Note: the PDK is modified. The flow below ran on IHP SG13G2 with a modified .lib file, in which the cells' delays, pin capacitances and power were randomly rescaled. The results are therefore not those of the original IHP SG13G2. The other PDK files (.lef, .gds, wire RC) are unchanged.

$ cat config.mk
export PLATFORM = ihp-sg13g2
export DESIGN_NAME = perf_counter_unit
export DESIGN_NICKNAME = d
export VERILOG_FILES = /design/src/rtl/perf_counter_unit.sv
export SDC_FILE = /design/constraint.sdc
export NUM_CORES = 1
export LEC_CHECK = 0
export ABC_AREA = 1
export BUFFER_PORTS_ARGS = -buffer_cell sg13g2_buf_1
export CAP_MARGIN = 20
export CORE_ASPECT_RATIO = 0.9
export CORE_MARGIN = 22
export CORE_UTILIZATION = 57
export DETAILED_ROUTE_END_ITERATION = 10
export LIB_FILES = /design/modified/sg13g2_stdcell_typ_1p20V_25C.lib
export PLACE_DENSITY = 0.88
export RECOVER_POWER = 50
export SYNTH_ARGS = -nofsm -noshare
export SYNTH_HDL_FRONTEND = slang
export SYNTH_SLANG_ARGS = --single-unit
$ cat constraint.sdc
create_clock -name clk -period 4.9 [get_ports clk]
set_input_delay 0.735 -clock clk [delete_from_list [all_inputs] [get_ports clk]]
set_output_delay 0.735 -clock clk [all_outputs]
set_load 0.02 [all_outputs]
$ cat src/rtl/perf_counter_unit.sv
// Core performance counters with a memory-mapped clear/freeze control word.
// Counters wrap at WIDTH bits and raise a sticky per-counter overflow flag.
module perf_counter_unit #(
  parameter int unsigned WIDTH     = 32,
  parameter logic [31:0] CTRL_ADDR = 32'h5014
) (
  input  logic        clk,
  input  logic        rst,
  input  logic        bubble,
  input  logic        retire,
  input  logic        branch_resolved,
  input  logic        branch_correct,
  input  logic        MemWrite,
  input  logic [31:0] addrb,
  input  logic [2:0]  funct3,
  input  logic [31:0] rs2_data,
  output logic [31:0] clk_cycles,
  output logic [31:0] invalid_clk_cycles,
  output logic [31:0] retired_instructions,
  output logic [31:0] correct_predictions,
  output logic [31:0] total_predictions,
  output logic        perf_frozen,
  output logic [4:0]  perf_overflow
);

  localparam int unsigned NUM_CNT = 5;
  localparam logic [2:0]  FUNCT3_SW = 3'b010;

  logic [NUM_CNT-1:0][WIDTH-1:0] cnt_q, cnt_d;
  logic [NUM_CNT-1:0]            ovf_q, ovf_d;
  logic [NUM_CNT-1:0]            event_v;
  logic                          frozen_q, frozen_d;
  logic                          ctrl_we;
  logic                          clear;
  logic                          unused_rs2;

  // Only word stores hit the control register; byte/half stores are ignored.
  assign ctrl_we    = MemWrite && (addrb == CTRL_ADDR) && (funct3 == FUNCT3_SW);
  assign clear      = ctrl_we && rs2_data[0];
  assign unused_rs2 = ^rs2_data[31:2];

  // Bit order matches the output ports and perf_overflow.
  assign event_v = {branch_resolved,
                    branch_resolved & branch_correct,
                    retire,
                    bubble,
                    1'b1};

  always_comb begin
    // NOTE: every always_comb target gets a default first so no path leaves it unassigned (no latch).
    cnt_d    = cnt_q;
    ovf_d    = ovf_q;
    frozen_d = frozen_q;
    if (ctrl_we) begin
      frozen_d = rs2_data[1];
    end
    if (clear) begin
      cnt_d = '0;
      ovf_d = '0;
    end else if (!frozen_q) begin
      for (int i = 0; i < NUM_CNT; i++) begin
        if (event_v[i]) begin
          cnt_d[i] = cnt_q[i] + WIDTH'(1);
          if (&cnt_q[i]) begin
            ovf_d[i] = 1'b1;
          end
        end
      end
    end
  end

  always_ff @(posedge clk) begin
    // NOTE: sequential state uses non-blocking assignments so all registers update from pre-edge values.
    if (rst) begin
      cnt_q    <= '0;
      ovf_q    <= '0;
      frozen_q <= 1'b0;
    end else begin
      cnt_q    <= cnt_d;
      ovf_q    <= ovf_d;
      frozen_q <= frozen_d;
    end
  end

  assign clk_cycles           = 32'(cnt_q[0]);
  assign invalid_clk_cycles   = 32'(cnt_q[1]);
  assign retired_instructions = 32'(cnt_q[2]);
  assign correct_predictions  = 32'(cnt_q[3]);
  assign total_predictions    = 32'(cnt_q[4]);
  assign perf_frozen          = frozen_q;
  assign perf_overflow        = ovf_q;

endmodule

$ cat ihp-sg13g2_excerpts/config.mk
# Excerpt of ihp-sg13g2/config.mk
# A value set with ?= is a default, which the design's own settings replace.
export DONT_USE_CELLS += \
sg13g2_lgcp_1 \
sg13g2_sighold \
sg13g2_slgcp_1 \
sg13g2_dfrbp_2
export CORE_MARGIN ?= 17.5
export PLACE_DENSITY ?= 0.65
export MIN_ROUTING_LAYER    ?= Metal2
export MAX_ROUTING_LAYER    ?= Metal5
$ cat ihp-sg13g2_excerpts/tech.lef
# Excerpt of ihp-sg13g2/lef/sg13g2_tech.lef
LAYER Metal1
  TYPE ROUTING ;
  DIRECTION HORIZONTAL ;
  PITCH 0.42 ;
  WIDTH 0.16 ;
END Metal1
LAYER Metal2
  TYPE ROUTING ;
  DIRECTION VERTICAL ;
  PITCH 0.48 ;
  WIDTH 0.20 ;
END Metal2
LAYER Metal3
  TYPE ROUTING ;
  DIRECTION HORIZONTAL ;
  PITCH 0.42 ;
  WIDTH 0.20 ;
END Metal3
LAYER Metal4
  TYPE ROUTING ;
  DIRECTION VERTICAL ;
  PITCH 0.48 ;
  WIDTH 0.20 ;
END Metal4
LAYER Metal5
  TYPE ROUTING ;
  DIRECTION HORIZONTAL ;
  PITCH 0.42 ;
  WIDTH 0.20 ;
END Metal5
# Excerpt of ihp-sg13g2/lef/sg13g2_stdcell.lef
SITE CoreSite
  CLASS CORE ;
  SIZE 0.48 BY 3.78 ;
END CoreSite
$ cat ihp-sg13g2_excerpts/setRC.tcl
# Excerpt of ihp-sg13g2/setRC.tcl
# Resistance in kohm and capacitance in pF, per um of wire. Final timing uses extracted values instead.
set_layer_rc -layer Metal2 -resistance 2.53519E-03 -capacitance 1.69121E-04
set_layer_rc -layer Metal3 -resistance 1.54329E-03 -capacitance 1.82832E-04
set_layer_rc -layer Metal4 -resistance 6.31424E-04 -capacitance 1.66454E-04
set_layer_rc -layer Metal5 -resistance 6.84051E-04 -capacitance 8.57431E-05
set_wire_rc -signal -resistance 2.07259E-03 -capacitance 1.73072E-04
set_wire_rc -clock -resistance 2.48603E-03 -capacitance 1.44812E-04
$ cat ihp-sg13g2_excerpts/modified/cells.lib
/* modified .lib (not the original values) */
/* Excerpt of the modified library that the flow read. It holds, for a selection of cell families,
   the type with the most total area after synthesis (run 1). It also covers part of the worst setup
   path after synthesis (run 1). Delay tables are given for some arcs of that path, cut to the rows
   and columns near its slews and loads. The other tables are samples, cut to their first index
   points. Everything else is left out. */
/* /design/modified/sg13g2_stdcell_typ_1p20V_25C.lib (modified) */
library (sg13g2_stdcell_typ_1p20V_25C) {
  delay_model : table_lookup;
  capacitive_load_unit (1,pf);
  leakage_power_unit : "1pW";
  time_unit : "1ns";
  voltage_unit : "1V";
  nom_voltage : 1.2;
  power_lut_template (POWER_7x7ds1) {
    variable_1 : input_transition_time;
    variable_2 : total_output_net_capacitance;
  }
  lu_table_template (TIMING_DELAY_7x7ds1) {
    variable_1 : input_net_transition;
    variable_2 : total_output_net_capacitance;
  }
  power_lut_template (passive_POWER_7x1ds1) {
    variable_1 : input_transition_time;
  }
  cell (sg13g2_a21oi_1) {
    area : 9.072;
    cell_leakage_power : 247.27;
    pin (Y) {
      direction : "output";
      function : "!((A1*A2)+B1)";
      timing () {
        related_pin : "A1";
        timing_sense : negative_unate;
        timing_type : combinational;
        cell_rise (TIMING_DELAY_7x7ds1) {
          index_1 ("0.0186, 0.0966, 0.174");
          index_2 ("0.001, 0.0234, 0.039");
          values ( \
            "0.0440956, 0.167981, 0.252612", \
            "0.0682889, 0.198492, 0.283522", \
            "0.0815324, 0.224145, 0.310256" \
          );
        }
      }
    }
    pin (A1) {
      direction : "input";
      capacitance : 0.00343587;
    }
    pin (A2) {
      direction : "input";
      capacitance : 0.00347642;
    }
    pin (B1) {
      direction : "input";
      capacitance : 0.00328125;
    }
  }
  cell (sg13g2_and3_1) {
    area : 12.7008;
    cell_leakage_power : 212.66;
    pin (X) {
      direction : "output";
      function : "(A*B*C)";
      timing () {
        related_pin : "A";
        timing_sense : positive_unate;
        timing_type : combinational;
        cell_rise (TIMING_DELAY_7x7ds1) {
          index_1 ("0.0186, 0.0966, 0.174");
          index_2 ("0.001, 0.0234, 0.039");
          values ( \
            "0.130356, 0.239987, 0.303733", \
            "0.176465, 0.286836, 0.351", \
            "0.210031, 0.322628, 0.386824" \
          );
        }
      }
    }
    pin (A) {
      direction : "input";
      capacitance : 0.00268786;
    }
    pin (B) {
      direction : "input";
      capacitance : 0.00266527;
    }
    pin (C) {
      direction : "input";
      capacitance : 0.00267383;
    }
  }
  cell (sg13g2_buf_1) {
    area : 7.2576;
    cell_leakage_power : 187.539;
    pin (X) {
      direction : "output";
      function : "A";
    }
    pin (A) {
      direction : "input";
      capacitance : 0.00271607;
    }
  }
  cell (sg13g2_buf_2) {
    area : 9.072;
    pin (X) {
      direction : "output";
      function : "A";
      timing () {
        related_pin : "A";
        timing_sense : positive_unate;
        timing_type : combinational;
        cell_rise (TIMING_DELAY_7x7ds1) {
          index_1 ("0.0186, 0.0966, 0.174");
          index_2 ("0.001, 0.0468");
          values ( \
            "0.0661606, 0.148918", \
            "0.11034, 0.194373", \
            "0.138925, 0.224706" \
          );
        }
      }
    }
    pin (A) {
      direction : "input";
      capacitance : 0.00314311;
    }
  }
  cell (sg13g2_dfrbpq_1) {
    area : 48.9888;
    cell_leakage_power : 806.615;
    pin (Q) {
      direction : "output";
      function : "IQ";
      timing () {
        related_pin : "CLK";
        timing_sense : non_unate;
        timing_type : rising_edge;
        cell_rise (TIMING_DELAY_7x7ds1) {
          index_1 ("0.0186, 0.0966");
          index_2 ("0.001, 0.0234, 0.039");
          values ( \
            "0.143807, 0.203832, 0.243682", \
            "0.178372, 0.238926, 0.278883" \
          );
        }
      }
    }
    pin (CLK) {
      direction : "input";
      capacitance : 0.00271429;
      internal_power () {
        rise_power (passive_POWER_7x1ds1) {
          index_1 ("0.0186, 0.0966");
          values ( \
            "0.0115991, 0.0111935" \
          );
        }
      }
    }
    pin (D) {
      direction : "input";
      capacitance : 0.00139123;
    }
    pin (RESET_B) {
      direction : "input";
      capacitance : 0.00498493;
    }
    ff (IQ,IQN) {
      clear : "RESET_B'";
      clocked_on : "CLK";
      next_state : "D";
    }
  }
  cell (sg13g2_inv_1) {
    area : 5.4432;
    cell_leakage_power : 110.886;
    pin (Y) {
      direction : "output";
      function : "!(A)";
      timing () {
        related_pin : "A";
        timing_sense : negative_unate;
        timing_type : combinational;
        cell_rise (TIMING_DELAY_7x7ds1) {
          index_1 ("0.0186, 0.0966, 0.174");
          index_2 ("0.001, 0.0234");
          values ( \
            "0.0195365, 0.0806521", \
            "0.0378417, 0.12101", \
            "0.0469863, 0.152978" \
          );
        }
      }
      internal_power () {
        related_pin : "A";
        rise_power (POWER_7x7ds1) {
          index_1 ("0.0186, 0.0966");
          index_2 ("0.001, 0.0234");
          values ( \
            "0.00300637, 0.00386601", \
            "0.00300548, 0.00338748" \
          );
        }
      }
    }
    pin (A) {
      direction : "input";
      capacitance : 0.00398576;
    }
  }
  cell (sg13g2_nand2_1) {
    area : 7.2576;
    cell_leakage_power : 168.178;
    pin (Y) {
      direction : "output";
      function : "!(A*B)";
    }
    pin (A) {
      direction : "input";
      capacitance : 0.00268391;
    }
    pin (B) {
      direction : "input";
      capacitance : 0.00276965;
    }
  }
  cell (sg13g2_nand2_2) {
    area : 10.8864;
    pin (Y) {
      direction : "output";
      function : "!(A*B)";
      timing () {
        related_pin : "A";
        timing_sense : negative_unate;
        timing_type : combinational;
        cell_fall (TIMING_DELAY_7x7ds1) {
          index_1 ("0.0186, 0.0966, 0.174, 0.3294");
          index_2 ("0.001, 0.0468");
          values ( \
            "0.0319228, 0.14776", \
            "0.0559638, 0.195368", \
            "0.0695283, 0.236719", \
            "0.0877858, 0.30178" \
          );
        }
      }
    }
    pin (A) {
      direction : "input";
      capacitance : 0.00520021;
    }
    pin (B) {
      direction : "input";
      capacitance : 0.00531321;
    }
  }
  cell (sg13g2_nand3_1) {
    area : 9.072;
    pin (Y) {
      direction : "output";
      function : "!(A*B*C)";
      timing () {
        related_pin : "A";
        timing_sense : negative_unate;
        timing_type : combinational;
        cell_fall (TIMING_DELAY_7x7ds1) {
          index_1 ("0.0186, 0.0966");
          index_2 ("0.001, 0.0234");
          values ( \
            "0.050519, 0.207279", \
            "0.0798337, 0.249643" \
          );
        }
      }
    }
    pin (A) {
      direction : "input";
      capacitance : 0.00267819;
    }
    pin (B) {
      direction : "input";
      capacitance : 0.00279883;
    }
    pin (C) {
      direction : "input";
      capacitance : 0.00277063;
    }
  }
  cell (sg13g2_nor2b_1) {
    area : 9.072;
    pin (Y) {
      direction : "output";
      function : "!(A+!B_N)";
      timing () {
        related_pin : "A";
        timing_sense : negative_unate;
        timing_type : combinational;
        cell_rise (TIMING_DELAY_7x7ds1) {
          index_1 ("0.0186, 0.0966");
          index_2 ("0.001, 0.0234, 0.039");
          values ( \
            "0.0381478, 0.181535, 0.278916", \
            "0.0629144, 0.219629, 0.317134" \
          );
        }
      }
    }
    pin (A) {
      direction : "input";
      capacitance : 0.00271884;
    }
    pin (B_N) {
      direction : "input";
      capacitance : 0.00210731;
    }
  }
  cell (sg13g2_nor3_1) {
    area : 9.072;
    cell_leakage_power : 233.907;
    pin (Y) {
      direction : "output";
      function : "!(A+B+C)";
      internal_power () {
        related_pin : "C";
        rise_power (POWER_7x7ds1) {
          index_1 ("0.0186, 0.0966, 0.174");
          index_2 ("0.001, 0.0234, 0.039");
          values ( \
            "0.00350529, 0.00389087, 0.00388328", \
            "0.00334599, 0.00363771, 0.00365551", \
            "0.00348496, 0.00357191, 0.00359039" \
          );
        }
      }
    }
    pin (A) {
      direction : "input";
      capacitance : 0.00280021;
    }
    pin (B) {
      direction : "input";
      capacitance : 0.0028107;
    }
    pin (C) {
      direction : "input";
      capacitance : 0.00269585;
    }
  }
  cell (sg13g2_nor3_2) {
    area : 16.3296;
    pin (Y) {
      direction : "output";
      function : "!(A+B+C)";
      timing () {
        related_pin : "C";
        timing_sense : negative_unate;
        timing_type : combinational;
        cell_rise (TIMING_DELAY_7x7ds1) {
          index_1 ("0.0966, 0.174");
          index_2 ("0.001, 0.0468, 0.078");
          values ( \
            "0.0750896, 0.305466, 0.454452", \
            "0.0904944, 0.338524, 0.487448" \
          );
        }
      }
    }
    pin (A) {
      direction : "input";
      capacitance : 0.00535651;
    }
    pin (B) {
      direction : "input";
      capacitance : 0.00534917;
    }
    pin (C) {
      direction : "input";
      capacitance : 0.00518182;
    }
  }
  cell (sg13g2_nor4_2) {
    area : 21.7728;
    pin (Y) {
      direction : "output";
      function : "!(A+B+C+D)";
      timing () {
        related_pin : "D";
        timing_sense : negative_unate;
        timing_type : combinational;
        cell_rise (TIMING_DELAY_7x7ds1) {
          index_1 ("0.0186, 0.0966, 0.174");
          index_2 ("0.001, 0.0468");
          values ( \
            "0.0672472, 0.367107", \
            "0.0934602, 0.394773", \
            "0.112763, 0.424263" \
          );
        }
      }
    }
    pin (A) {
      direction : "input";
      capacitance : 0.00535576;
    }
    pin (B) {
      direction : "input";
      capacitance : 0.00531696;
    }
    pin (C) {
      direction : "input";
      capacitance : 0.00527502;
    }
    pin (D) {
      direction : "input";
      capacitance : 0.00514659;
    }
  }
  cell (sg13g2_o21ai_1) {
    area : 9.072;
    cell_leakage_power : 282.407;
    pin (Y) {
      direction : "output";
      function : "!((A1+A2)*B1)";
      timing () {
        related_pin : "A1";
        timing_sense : negative_unate;
        timing_type : combinational;
        cell_rise (TIMING_DELAY_7x7ds1) {
          index_1 ("0.0186, 0.0966, 0.174");
          index_2 ("0.001, 0.0234");
          values ( \
            "0.0675099, 0.225863", \
            "0.0963018, 0.258592", \
            "0.115023, 0.286603" \
          );
        }
      }
    }
    pin (A1) {
      direction : "input";
      capacitance : 0.00323669;
    }
    pin (A2) {
      direction : "input";
      capacitance : 0.00320698;
    }
    pin (B1) {
      direction : "input";
      capacitance : 0.00308124;
    }
  }
  cell (sg13g2_tiehi) {
    area : 7.2576;
    cell_leakage_power : 88.2605;
    pin (L_HI) {
      direction : "output";
      function : "1";
    }
  }
  cell (sg13g2_xnor2_1) {
    area : 14.5152;
    cell_leakage_power : 481.074;
    pin (Y) {
      direction : "output";
      function : "!(A^B)";
      timing () {
        related_pin : "A";
        timing_sense : non_unate;
        timing_type : combinational;
        cell_rise (TIMING_DELAY_7x7ds1) {
          index_1 ("0.0186, 0.0966");
          index_2 ("0.001, 0.0234, 0.039");
          values ( \
            "0.0587478, 0.201328, 0.298455", \
            "0.0884928, 0.23607, 0.333589" \
          );
        }
      }
    }
    pin (A) {
      direction : "input";
      capacitance : 0.00685858;
    }
    pin (B) {
      direction : "input";
      capacitance : 0.00620774;
    }
  }
}
Results with the modified .lib:
-- Word level (Yosys, flattened, before mapping)
Cells that the tools add are included.
- register bits after elaboration: 166
- input bits: 74
- $add $sub $neg: 5
- eq/ne operators: 2
- bitwise gates (word level): 2
- reductions and logical operators: 13
- operators by type and width (kind ; number):
    $add 32x1->32 const B ; 5
    $reduce_and 34->1 ; 4
    $reduce_and 33->1 ; 1
    $eq 32x15->1 const B ; 1
    $reduce_and 2->1 ; 4
    $eq 3x2->1 const B ; 1
    $logic_and 1x1->1 ; 3
    $reduce_or 2->1 ; 1
    $and 1x1->1 ; 1
    $not 1->1 ; 1

-- Logic depth before layout (Yosys ltp)
Gate-level depths: netlist (run 1).
- word-level depth: 5
- gate-level depth with buffers: 21
- gate-level depth less buffers: 21

-- Least setup slack after synthesis (run 1)
No wires, ideal clock.
- path type: in2reg
- start: input port branch_resolved
- end: register cnt_q, in the netlist correct_predictions[23]
- library setup time: 0.121 ns
- arrival: 2.987 ns
- path slack: 1.792 ns
- cell stages on the path: 21
- path buffers: 1
- path through: nor2b_1 > buf_2 > nand2_2 > nor2_2 > nand3_1 > nor4_2 > nand2_2 > nor4_2 > nor2b_1 > nand2_1 > nor3_2 > nand2_1 > nor2b_1 > nand2_1 > nor2b_1 > nand2_1 > nor2b_1 > nand2_1 > nor2b_1 > nor2_1 > nor3_1
- RTL lines (element ; line ; text):
    from (decl) ; 11 ; input logic branch_resolved,
    to (signal assigned) ; 79 ; cnt_q <= cnt_d;
    to (decl) ; 29 ; logic [NUM_CNT-1:0][WIDTH-1:0] cnt_q, cnt_d;

-- Cells and area after synthesis (run 1), for the excerpt's cell types
- cells by type (cell type ; number ; total area (sq um)):
    dfrbpq_1 ; 166 ; 8132.1
    nor3_1 ; 158 ; 1433.4
    inv_1 ; 131 ; 713.1
    nand2_1 ; 68 ; 493.5
    nor3_2 ; 17 ; 277.6
    nor2b_1 ; 25 ; 226.8
    a21oi_1 ; 23 ; 208.7
    nand3_1 ; 18 ; 163.3
    xnor2_1 ; 10 ; 145.2
    buf_1 ; 18 ; 130.6
    and3_1 ; 10 ; 127.0
    nor4_2 ; 2 ; 43.5
    nand2_2 ; 3 ; 32.7
    o21ai_1 ; 3 ; 27.2
    buf_2 ; 1 ; 9.1
    tiehi ; 1 ; 7.3
    types not in the excerpt (10) ; 243 ; 1990.4
    total ; 897 ; 14161.4

-- Slew, load and delay along the worst setup path after synthesis (run 1)
No wires, ideal clock.
- path type: in2reg
- input arrival: 0.7350 ns
- arcs (cell type ; pins ; transitions ; slew at the input (ns) ; fanout ; output load (pF) ; cell delay (ns) ; output arrival (ns)):
    nor2b_1 ; B_N -> Y ; rise -> rise ; 0.0000 ; 1 ; 0.0032 ; 0.0829 ; 0.8179
    buf_2 ; A -> X ; rise -> rise ; 0.0729 ; 9 ; 0.0301 ; 0.1501 ; 0.9680
    nand2_2 ; A -> Y ; rise -> fall ; 0.0858 ; 3 ; 0.0105 ; 0.0810 ; 1.0490
    nor2_2 ; B -> Y ; fall -> rise ; 0.0628 ; 4 ; 0.0110 ; 0.0826 ; 1.1316
    nand3_1 ; A -> Y ; rise -> fall ; 0.0752 ; 4 ; 0.0129 ; 0.1598 ; 1.2914
    nor4_2 ; D -> Y ; fall -> rise ; 0.1566 ; 3 ; 0.0108 ; 0.1748 ; 1.4662
    nand2_2 ; A -> Y ; rise -> fall ; 0.1788 ; 4 ; 0.0142 ; 0.1186 ; 1.5848
    nor4_2 ; D -> Y ; fall -> rise ; 0.0912 ; 4 ; 0.0104 ; 0.1533 ; 1.7381
    nor2b_1 ; B_N -> Y ; rise -> rise ; 0.1659 ; 3 ; 0.0083 ; 0.1809 ; 1.9190
    nand2_1 ; A -> Y ; rise -> fall ; 0.0953 ; 3 ; 0.0116 ; 0.1215 ; 2.0405
    nor3_2 ; C -> Y ; fall -> rise ; 0.1002 ; 3 ; 0.0083 ; 0.1127 ; 2.1532
    nand2_1 ; A -> Y ; rise -> fall ; 0.1074 ; 1 ; 0.0026 ; 0.0728 ; 2.2259
    nor2b_1 ; A -> Y ; fall -> rise ; 0.0510 ; 3 ; 0.0083 ; 0.0968 ; 2.3228
    nand2_1 ; A -> Y ; rise -> fall ; 0.0984 ; 2 ; 0.0066 ; 0.0935 ; 2.4163
    nor2b_1 ; A -> Y ; fall -> rise ; 0.0719 ; 3 ; 0.0083 ; 0.1048 ; 2.5211
    nand2_1 ; A -> Y ; rise -> fall ; 0.1021 ; 1 ; 0.0026 ; 0.0716 ; 2.5927
    nor2b_1 ; A -> Y ; fall -> rise ; 0.0500 ; 3 ; 0.0083 ; 0.0964 ; 2.6891
    nand2_1 ; A -> Y ; rise -> fall ; 0.0982 ; 2 ; 0.0066 ; 0.0935 ; 2.7826
    nor2b_1 ; A -> Y ; fall -> rise ; 0.0718 ; 2 ; 0.0056 ; 0.0863 ; 2.8689
    nor2_1 ; B -> Y ; rise -> fall ; 0.0797 ; 1 ; 0.0026 ; 0.0473 ; 2.9161
    nor3_1 ; C -> Y ; fall -> rise ; 0.0400 ; 1 ; 0.0014 ; 0.0705 ; 2.9866
- arrival: 2.9866 ns
- required time: 4.7791 ns
- path slack: 1.7925 ns

Results with the modified .lib:
==> run metrics, run 1 <==
status finished with violations; failing checks fanout limit; nets 1403; worst slew pin tran 0.2796 ns; CP peak stage delay 0.28 ns; final wirelength about 30000 um; initial antenna violation count 0; CTS max path bufs 3; clock skew 0.007174 ns; Max Cap Violations 0; cells after synthesis 897; PostCTS Resize Cnt 0; Ports 240; drt first pass iters 4; Reg power frac 0.466; Initial Util 0.5801; # rows 39; number of hold buffers added after CTS 0; Fin. Hold Viols 0; CTS Root Buffer Type buf_8; Die Area 0.04067 mm2; unrepaired setup endpoints after global routing false; Lkg Pwr 0.7915 uW; crit-path cells inv_4, nand3_1, nor3_2, nand4_1, nor3_2, nand4_1, nor3_2, nand3_1, nor3_2, nand3_1, nor3_2, nand3_1, nor3_2, nand3_1, nand2_1, nor2b_2; CORE AREA ~0.024 mm2; die height 193.5 um; port bufs 209; Clk network pwr share 0.517; Seq cells post-synth 166; iteration-0 DRC count of the detailed router 421; commonest non-fill, non-tap cell in the layout buf_1; Switch Pwr 513.4 uW; Setup crit end kind flop; Reg clk slew, reported paths 0.03 ns; antenna cell count 0; Distinct cells, synth 26; CP dominant cell by count nor3_2; Clock Latency Late Sink 0.48 ns; final setup TNS 0 ns; fraction of layout cells with a size suffix above 1 0.05851; first-pass GRT wire length 46800 um; CP delay by family, top simple AND/OR/NAND/NOR gates; Critical Path Slowest Stage Cell nand4_1; Final setup violation count 0; TAP cells 0; Wirelength per Cell 22.68 um; Area Growth Syn to Fin 30.44%; ANT nets after route 0; worst path bufs/invs 1; routability cong. 0.5679; crit path kind reg2reg; dpl cells around 1300; Int Power 3645 uW; dpl hpwl 23550 um; FMAX 0.2901 GHz; vias in the first global route 7058; max-fanout violation count 1; Worst slew margin 0.8885; global route total overflow 0; GRT Overall Usage 0.09945; average size of a mapped cell 15.79 um2; H-tree levels 5; final slew viol count 0; Synth Warn # 1; Critical Path AT 3.82 ns; crit path launch type flop; routed via count 7086; largest net degree at the start of global routing 17; drt via density 5.316; setup bufs post-CTS 0; drc violations 0; Critical Path RT 5.27 ns; Num CTS Buffers 49; post-route minimum period around 3.4 ns; width of the chip 210.1 um; post-synthesis sequential area ratio 0.5742; Net Sw Frac 0.1235; crit-path max FO 6; Filler cells 1023; Gate power share 0.017; cell area after synthesis 0.01416 mm2; power per cell area 225.1 mW/mm2; CTS tree built; Hold Path Class reg2reg; Final Non-Filler Cells 1333; fin crit share 0.7035; clk sinks 166; maximum VDD drop roughly 3.9 mV; leading cell types in the layout, fill and taps excluded 241 x buf_1, 177 x nor2_1, 166 x dfrbpq_1, 166 x tiehi, 158 x nor3_1
-- worst reg2reg max path, stage by stage (launching register included) --
cell      delay, ns
dfrbpq_1       0.26
inv_4          0.06
nand3_1        0.15
nor3_2         0.16
nand4_1        0.26
nor3_2         0.21
nand4_1        0.28
nor3_2         0.22
nand3_1        0.26
nor3_2         0.20
nand3_1        0.25
nor3_2         0.21
nand3_1        0.24
nor3_2         0.21
nand3_1        0.20
nand2_1        0.10
nor2b_2        0.05
-- synth_stat cells --
cell type	count	area, um2
nor2b_2	3	38.10
nor2_2	2	21.77
nand2b_1	11	99.79
nand2b_2	1	14.52
o21ai_1	3	27.22
and3_1	10	127.0
nor3_2	17	277.6
inv_4	1	10.89
and2_1	3	27.22
nor4_1	15	163.3
a21oi_1	23	208.7
nor4_2	2	43.55
nand4_1	29	315.7
nor2_1	177	1285
tiehi	1	7.258
nand2_1	68	493.5
buf_1	18	130.6
nor3_1	158	1433
nor2b_1	25	226.8
inv_1	131	713.1
xnor2_1	10	145.2
dfrbpq_1	166	8132
and4_1	1	14.52
nand3_1	18	163.3
nand2_2	3	32.66
buf_2	1	9.072
-- per-layer routing --
metal / track usage / part of all wire / wire, um / vias to the layer above
Metal5: 0 / 0.000033 / 1 / -
Metal4: 0.0001124 / 0.028 / 846 / 2
Metal3: 0.1490 / 0.42 / 12740 / 169
Metal2: 0.2637 / 0.55 / 16650 / 3140
Metal1: - / - / - / 3775
-- kinds of logic (layout without fill, tap and decap cells) --
logic type | Yosys count | after routing | synth area share
compound gates | 26 | 26 | 0.01666
xor+xnor | 10 | 10 | 0.01025
buf+inv | 151 | 422 | 0.06099
flops | 166 | 166 | 0.5742
other cells | 1 | 166 | 0.0005125
simple gates | 543 | 543 | 0.3373
-- cell type report --
class,instances,area (um2),share of cell area
sequential,166,8132,0.4402
multi-input combinational,579,5158,0.2792
timing repair buffer,235,1706,0.09233
clock buffer,55,1548,0.08378
tie,166,1205,0.06522
inverter,132,723.9,0.03919
-- metrics by stage --
step	total power (uW)	utilization	setup slack, ns	cell area (um2)	hold slack, ns
after global routing	4243	0.7567	1.009	18470	0.3016
after floorplan	1994	-	1.792	15360	0.3106
after detailed placement	2022	0.6933	1.144	16920	0.2690
final	4159	0.7567	1.453	18470	0.2775
after global placement	2020	0.6933	1.294	16920	0.2660
after CTS	4171	0.7567	1.482	18470	0.2780
-- power groups by stage --
stage | combinational (uW) | clock [uW] | sequential [uW]
2_1_floorplan | 36.0 | 0 | 1960
3_3_place_gp | 65.2 | 0 | 1950
3_5_place_dp | 66.6 | 0 | 1960
4_1_cts | 67.4 | 2170 | 1940
5_1_grt | 78.6 | 2230 | 1940
6_report | 70.4 | 2150 | 1940
-- flip-flops by register name, summed over array words and instances (netlist names) --
name and count:
correct_predictions 32, clk_cycles 32, perf_overflow 5, invalid_clk_cycles 32
retired_instructions 32, perf_frozen 1, total_predictions 32
-- worst paths after layout --
kind	start	end	slack, ns	cells past startpoint
max reg2reg	perf_frozen	clk_cycles[31]	1.45	16
min	perf_overflow[0]	perf_overflow[0]	0.28	2
min reg2reg	perf_overflow[0]	perf_overflow[0]	0.28	2
max	perf_frozen	clk_cycles[31]	1.45	16
(Power assumes the default switching activity.)
==> inputs of run 2 (changes only) <==
- CORE_UTILIZATION: 57 -> 48
- PLACE_DENSITY: 0.88 -> 0.78
- clock period: 4.9 -> 2.8 ns (I/O delays scaled with it)
Results with the modified .lib:
==> run 2 against run 1 <==
The run still ends with fanout limit unresolved; final area increased by 4.7%; core utilization is 8.3 points lower; worst setup slack got worse by 1.3 ns; largest cell class unchanged; largest power group unchanged; highest routed layer is now Metal4.
==> run metrics, run 2 (synthesis results as in run 1) <==
status finished with violations; failing checks fanout limit; Max Cap Violations 0; vias in the first global route roughly 7100; Worst slew margin 0.8959; post-route minimum period between 2 and 3 ns; global route total overflow 0; Final Power ~7300 uW; ANT nets after route 0; drc violations 0; H-tree levels 5; die height 207.0 um; leading cell types in the layout, fill and taps excluded 326 x buf_1, 171 x nor2_1, 166 x tiehi, 160 x dfrbpq_1, 149 x nor3_1; width of the chip ~230 um; commonest non-fill, non-tap cell in the layout buf_1; unrepaired setup endpoints after global routing true; antenna cell count 0; # rows 42; Ports 240; crit path kind reg2reg; CORE AREA ~0.029 mm2; FMAX 0.3790 GHz; nets 1498; Initial Util 0.4929; Area Growth Syn to Fin 36.57%; worst slew pin tran 0.2611 ns; Critical Path AT 3.00 ns; Final Worst Setup Slack 0.1618 ns; Filler cells 1458; max-fanout violation count 1; Lkg Pwr 1.094 uW; final slew viol count 0; largest net degree at the start of global routing 17; initial antenna violation count 0; fin crit share 0.9422; CTS Root Buffer Type buf_8; Setup crit end kind flop; Die Area 0.04658 mm2; clock skew around 0.008 ns; port bufs 209; maximum VDD drop 7.328 mV; GRT Overall Usage 0.08479; number of hold buffers added after CTS 0; Post-Place Worst Slack -0.04425 ns; Hold Path Class in2reg; CTS tree built; first-pass GRT wire length around 46000 um; final wirelength 30350 um; Num CTS Buffers 49; Critical Path RT 3.16 ns; final setup TNS 0 ns; routability cong. 0.5535; Final setup violation count 0; Reg clk slew, reported paths roughly 0.03 ns; dpl hpwl 23680 um; iteration-0 DRC count of the detailed router 320; clk sinks ~170; Wirelength per Cell 21.26 um; CTS max path bufs 3; fraction of layout cells with a size suffix above 1 0.08613; crit-path max FO 5; crit path launch type flop; TAP cells 0; drt via density 5.032; drt first pass iters 4; power per cell area ~380 mW/mm2; Fin. Hold Viols 0; routed via count 7185; Clock Latency Late Sink 0.48 ns
## run 2: repair_timing
action                                  in CTS  in global routing
endpoints found under the setup margin       5                 33
setup buffers                               19                 26
gates resized for setup                      1                 35
pin swaps                                    4                 20
## run 2: layer usage
layer,vias to the layer above,wire [um],track usage,share of wire
Metal2,3103,16760,0.2148,0.55
Metal5,-,0,0,0
Metal3,124,12890,0.1325,0.42
Metal4,0,703,0.002120,0.023
Metal1,3958,-,-,-
## run 2: per-stage QoR
stage | utilization | instance area (um2) | cells | hold slack (ns)
2_1_floorplan | - | 15360 | 1062 | 0.3106
3_3_place_gp | 0.6037 | 17340 | 1332 | 0.2648
3_5_place_dp | 0.6037 | 17340 | 1332 | 0.2752
4_1_cts | 0.6626 | 19040 | 1406 | 0.07552
5_1_grt | 0.6732 | 19340 | 1428 | 0.08282
6_report | 0.6732 | 19340 | 1428 | 0.1006
## run 2: worst paths after layout
path                                start                       end  slack, ns  cells after the start
hold reg to reg          perf_overflow[2]          perf_overflow[2]       0.28                      2
setup / recovery  retired_instructions[1]  retired_instructions[25]       0.16                     20
setup reg to reg  retired_instructions[1]  retired_instructions[25]       0.16                     20
hold / removal                        rst               perf_frozen       0.10                      2
## run 2: report_power, final
part,total (uW),internal (uW),switching (uW)
sequential,3390,3380,6.60
combinational,129,50.7,78.4
clock,3760,2950,804
total,7280,6390,889
## run 2: layout make-up
cell class | instances | area, um2 | share of cell area
Sequential cell | 166 | 8143 | 0.4211
Multi-Input combinational cell | 579 | 5296 | 0.2739
Timing Repair Buffer | 330 | 2424 | 0.1253
Clock buffer | 55 | 1548 | 0.08003
Tie cell | 166 | 1205 | 0.06229
Inverter | 132 | 723.9 | 0.03743
## run 2: worst max-delay path, cell delays in order (launching register included)
cell	delay, ns
dfrbpq_1	0.19
nand2_2	0.08
nor2b_2	0.08
nand2_2	0.07
nor2b_2	0.08
nand2_2	0.08
nor2_2	0.08
nand2_2	0.09
nor3_2	0.16
nand2_2	0.11
nor2_2	0.10
nand2_2	0.09
nor3_2	0.11
nand4_1	0.18
nor3_2	0.18
nand2_2	0.10
nor3_2	0.14
nand3_1	0.18
nor3_2	0.22
buf_1	0.14
nor3_1	0.05
==> inputs of run 3 (changes only) <==
- CORE_MARGIN: 22 -> 25
Results with the modified .lib:
==> run 3 against run 2 <==
Power is 0.20% higher; the flow still finishes with violations (fanout limit); count of clock-buffer cells in the layout stayed put; worst setup slack worse by 0.094 ns; cell count is 1.8% lower; core utilization is 0.57 points lower; hold slack hardly changed; via count is 2.8% lower; combinational power hardly changed; clock power hardly changed; largest power group unchanged; critical endpoint is now retired_instructions[27]; sequential power hardly changed.
==> run metrics, run 3 (synthesis results as in run 1) <==
leading cell types in the layout, fill and taps excluded 305 x buf_1, 173 x nor2_1, 166 x tiehi, 161 x dfrbpq_1, 152 x nor3_1; final setup TNS 0 ns; routed via count 6987; drt first pass iters 4; CTS tree built; CTS Root Buffer Type buf_8; dpl hpwl 24410 um; Min-Delay Path Depth 2; routed wl Metal4 678 um; Ports 240; CORE AREA around 0.029 mm2; Hold Path Class in2reg; worst slew pin tran 0.2802 ns; Crit. Startpoint retired_instructions[1]; Setup crit end kind flop; maximum VDD drop 6.400 mV; CP peak stage delay approximately 0.23 ns; Num CTS Buffers between 40 and 50; H-tree levels 5; TAP cells 0; Final Non-Filler Cells 1403; FMAX ~0.37 GHz; fraction of layout cells with a size suffix above 1 0.08339; width of the chip 231.1 um; Reg clk slew, reported paths around 0.030 ns; failing checks fanout limit; Hold EP perf_frozen; drt via density 4.980; dpl cells 1322; Area Growth Syn to Fin 35.04%; largest net degree at the start of global routing 17; port bufs 209; final core utilization 0.6674; crit path launch type flop; fin crit share 0.9759; Critical Path AT slightly above 3 ns; GRT Overall Usage 0.08060; max-fanout violation count 1; iteration-0 DRC count of the detailed router 285; antenna cell count 0; status finished with violations; vias in the first global route 6894; register-to-register setup slack 0.07 ns; nets 1473; Fin. Hold Viols 0; first-pass GRT wire length between 40000 and 50000 um; Clock Latency Late Sink 0.48 ns; Critical Path RT approximately 3.2 ns; Lkg Pwr 1.110 uW; Max Cap Violations 0; initial antenna violation count 0; final slew viol count 0; Filler cells 1435; unrepaired setup endpoints after global routing true; clock skew roughly 0.0077 ns; global route total overflow 0; wl on Metal2 ~17000 um; CP dominant cell by count nand2_2; Worst R2R Start retired_instructions[1]; R2R depth 21; ANT nets after route 0; commonest non-fill, non-tap cell in the layout buf_1; power per cell area 381.2 mW/mm2; CTS max path bufs 3; worst hold start rst; # rows 42; post-route minimum period ~2.7 ns; Critical Path Slowest Stage Cell nor3_2; clk sinks around 170; drc violations 0; crit-path max FO 5; crit path kind reg2reg; routability cong. 0.5492; WL Metal3 13050 um; Final Worst Setup Slack 0.06762 ns; Wirelength per Cell 22.04 um; final wirelength between 30000 and 40000 um; crit-path cells nand2_2, nor2b_2, nand2_2, nor2b_2, nand2_2, nor2_2, nand2_2, nor3_2, nand2_2, nor2_2, nand2_2, nor3_2, nand4_1, nor3_2, nand2_2, nor3_2, nand3_1, nor3_2, nand2_2, nand2_1, nor2_1; Final setup violation count 0; Post-Place Worst Slack -0.09083 ns; r2r endpoint retired_instructions[27]; Worst slew margin 0.8883; die height 213.0 um; Initial Util 0.4942; Die Area 0.04920 mm2
[run 3: changes by cell type in the layout (fill, tap and decap cells not counted), moves of 2 or more]
cell and delta:
nor2_1 +2, buf_1 -21, nor2b_2 +3, buf_4 -2
nor3_1 +3, nor3_2 -3, nor2b_1 -3, nor2_2 -2
buf_2 -2
[run 3: through the flow]
step	power [uW]	cell area, um2	hold WS [ns]
final	7291	19120	0.1005
after detailed placement	3545	17250	0.2721
after global routing	7446	19120	0.08541
after CTS	7321	18840	0.07496
after floorplan	3489	15360	0.3106
after global placement	3543	17250	0.2663
[run 3: routing by layer]
layer,part of all wire,global-route usage
Metal5,0,0
Metal4,0.022,0.0003553
Metal3,0.42,0.1251
Metal2,0.56,0.2062
[run 3: area by class of cell]
class                   count  area (um2)  share of cell area
clock buffers              55        1548             0.08093
inverters                 132       723.9             0.03786
multi-input cells         579        5282              0.2762
flip-flops and latches    166        8141              0.4257
tie cells                 166        1205             0.06300
repair buffers            305        2224              0.1163
[run 3: worst max path at each step]
stage	cells past startpoint	to
after floorplan	21	correct_predictions[23]
final	21	retired_instructions[27]
after detailed placement	16	clk_cycles[31]
after global routing	21	retired_instructions[26]
after global placement	21	correct_predictions[23]
after CTS	16	clk_cycles[31]
[run 3: where the power goes]
group	internal, uW	switching, uW
Sequential	3380	6.81
Combinational	49.5	78.9
Clock	2950	819
Total	6390	904
[run 3: critical path, delay by kind of cell, from the launching register on]
kind	cells	cell delay, ns
AND/OR/NAND/NOR	21	2.44
flip-flops	1	0.19
[run 3: repair_timing]
action,CTS,global route
setup endpoints to repair,8,25
pin swaps,5,21
gates resized for setup,3,32
hold buffers,0,0
setup buffers,3,23
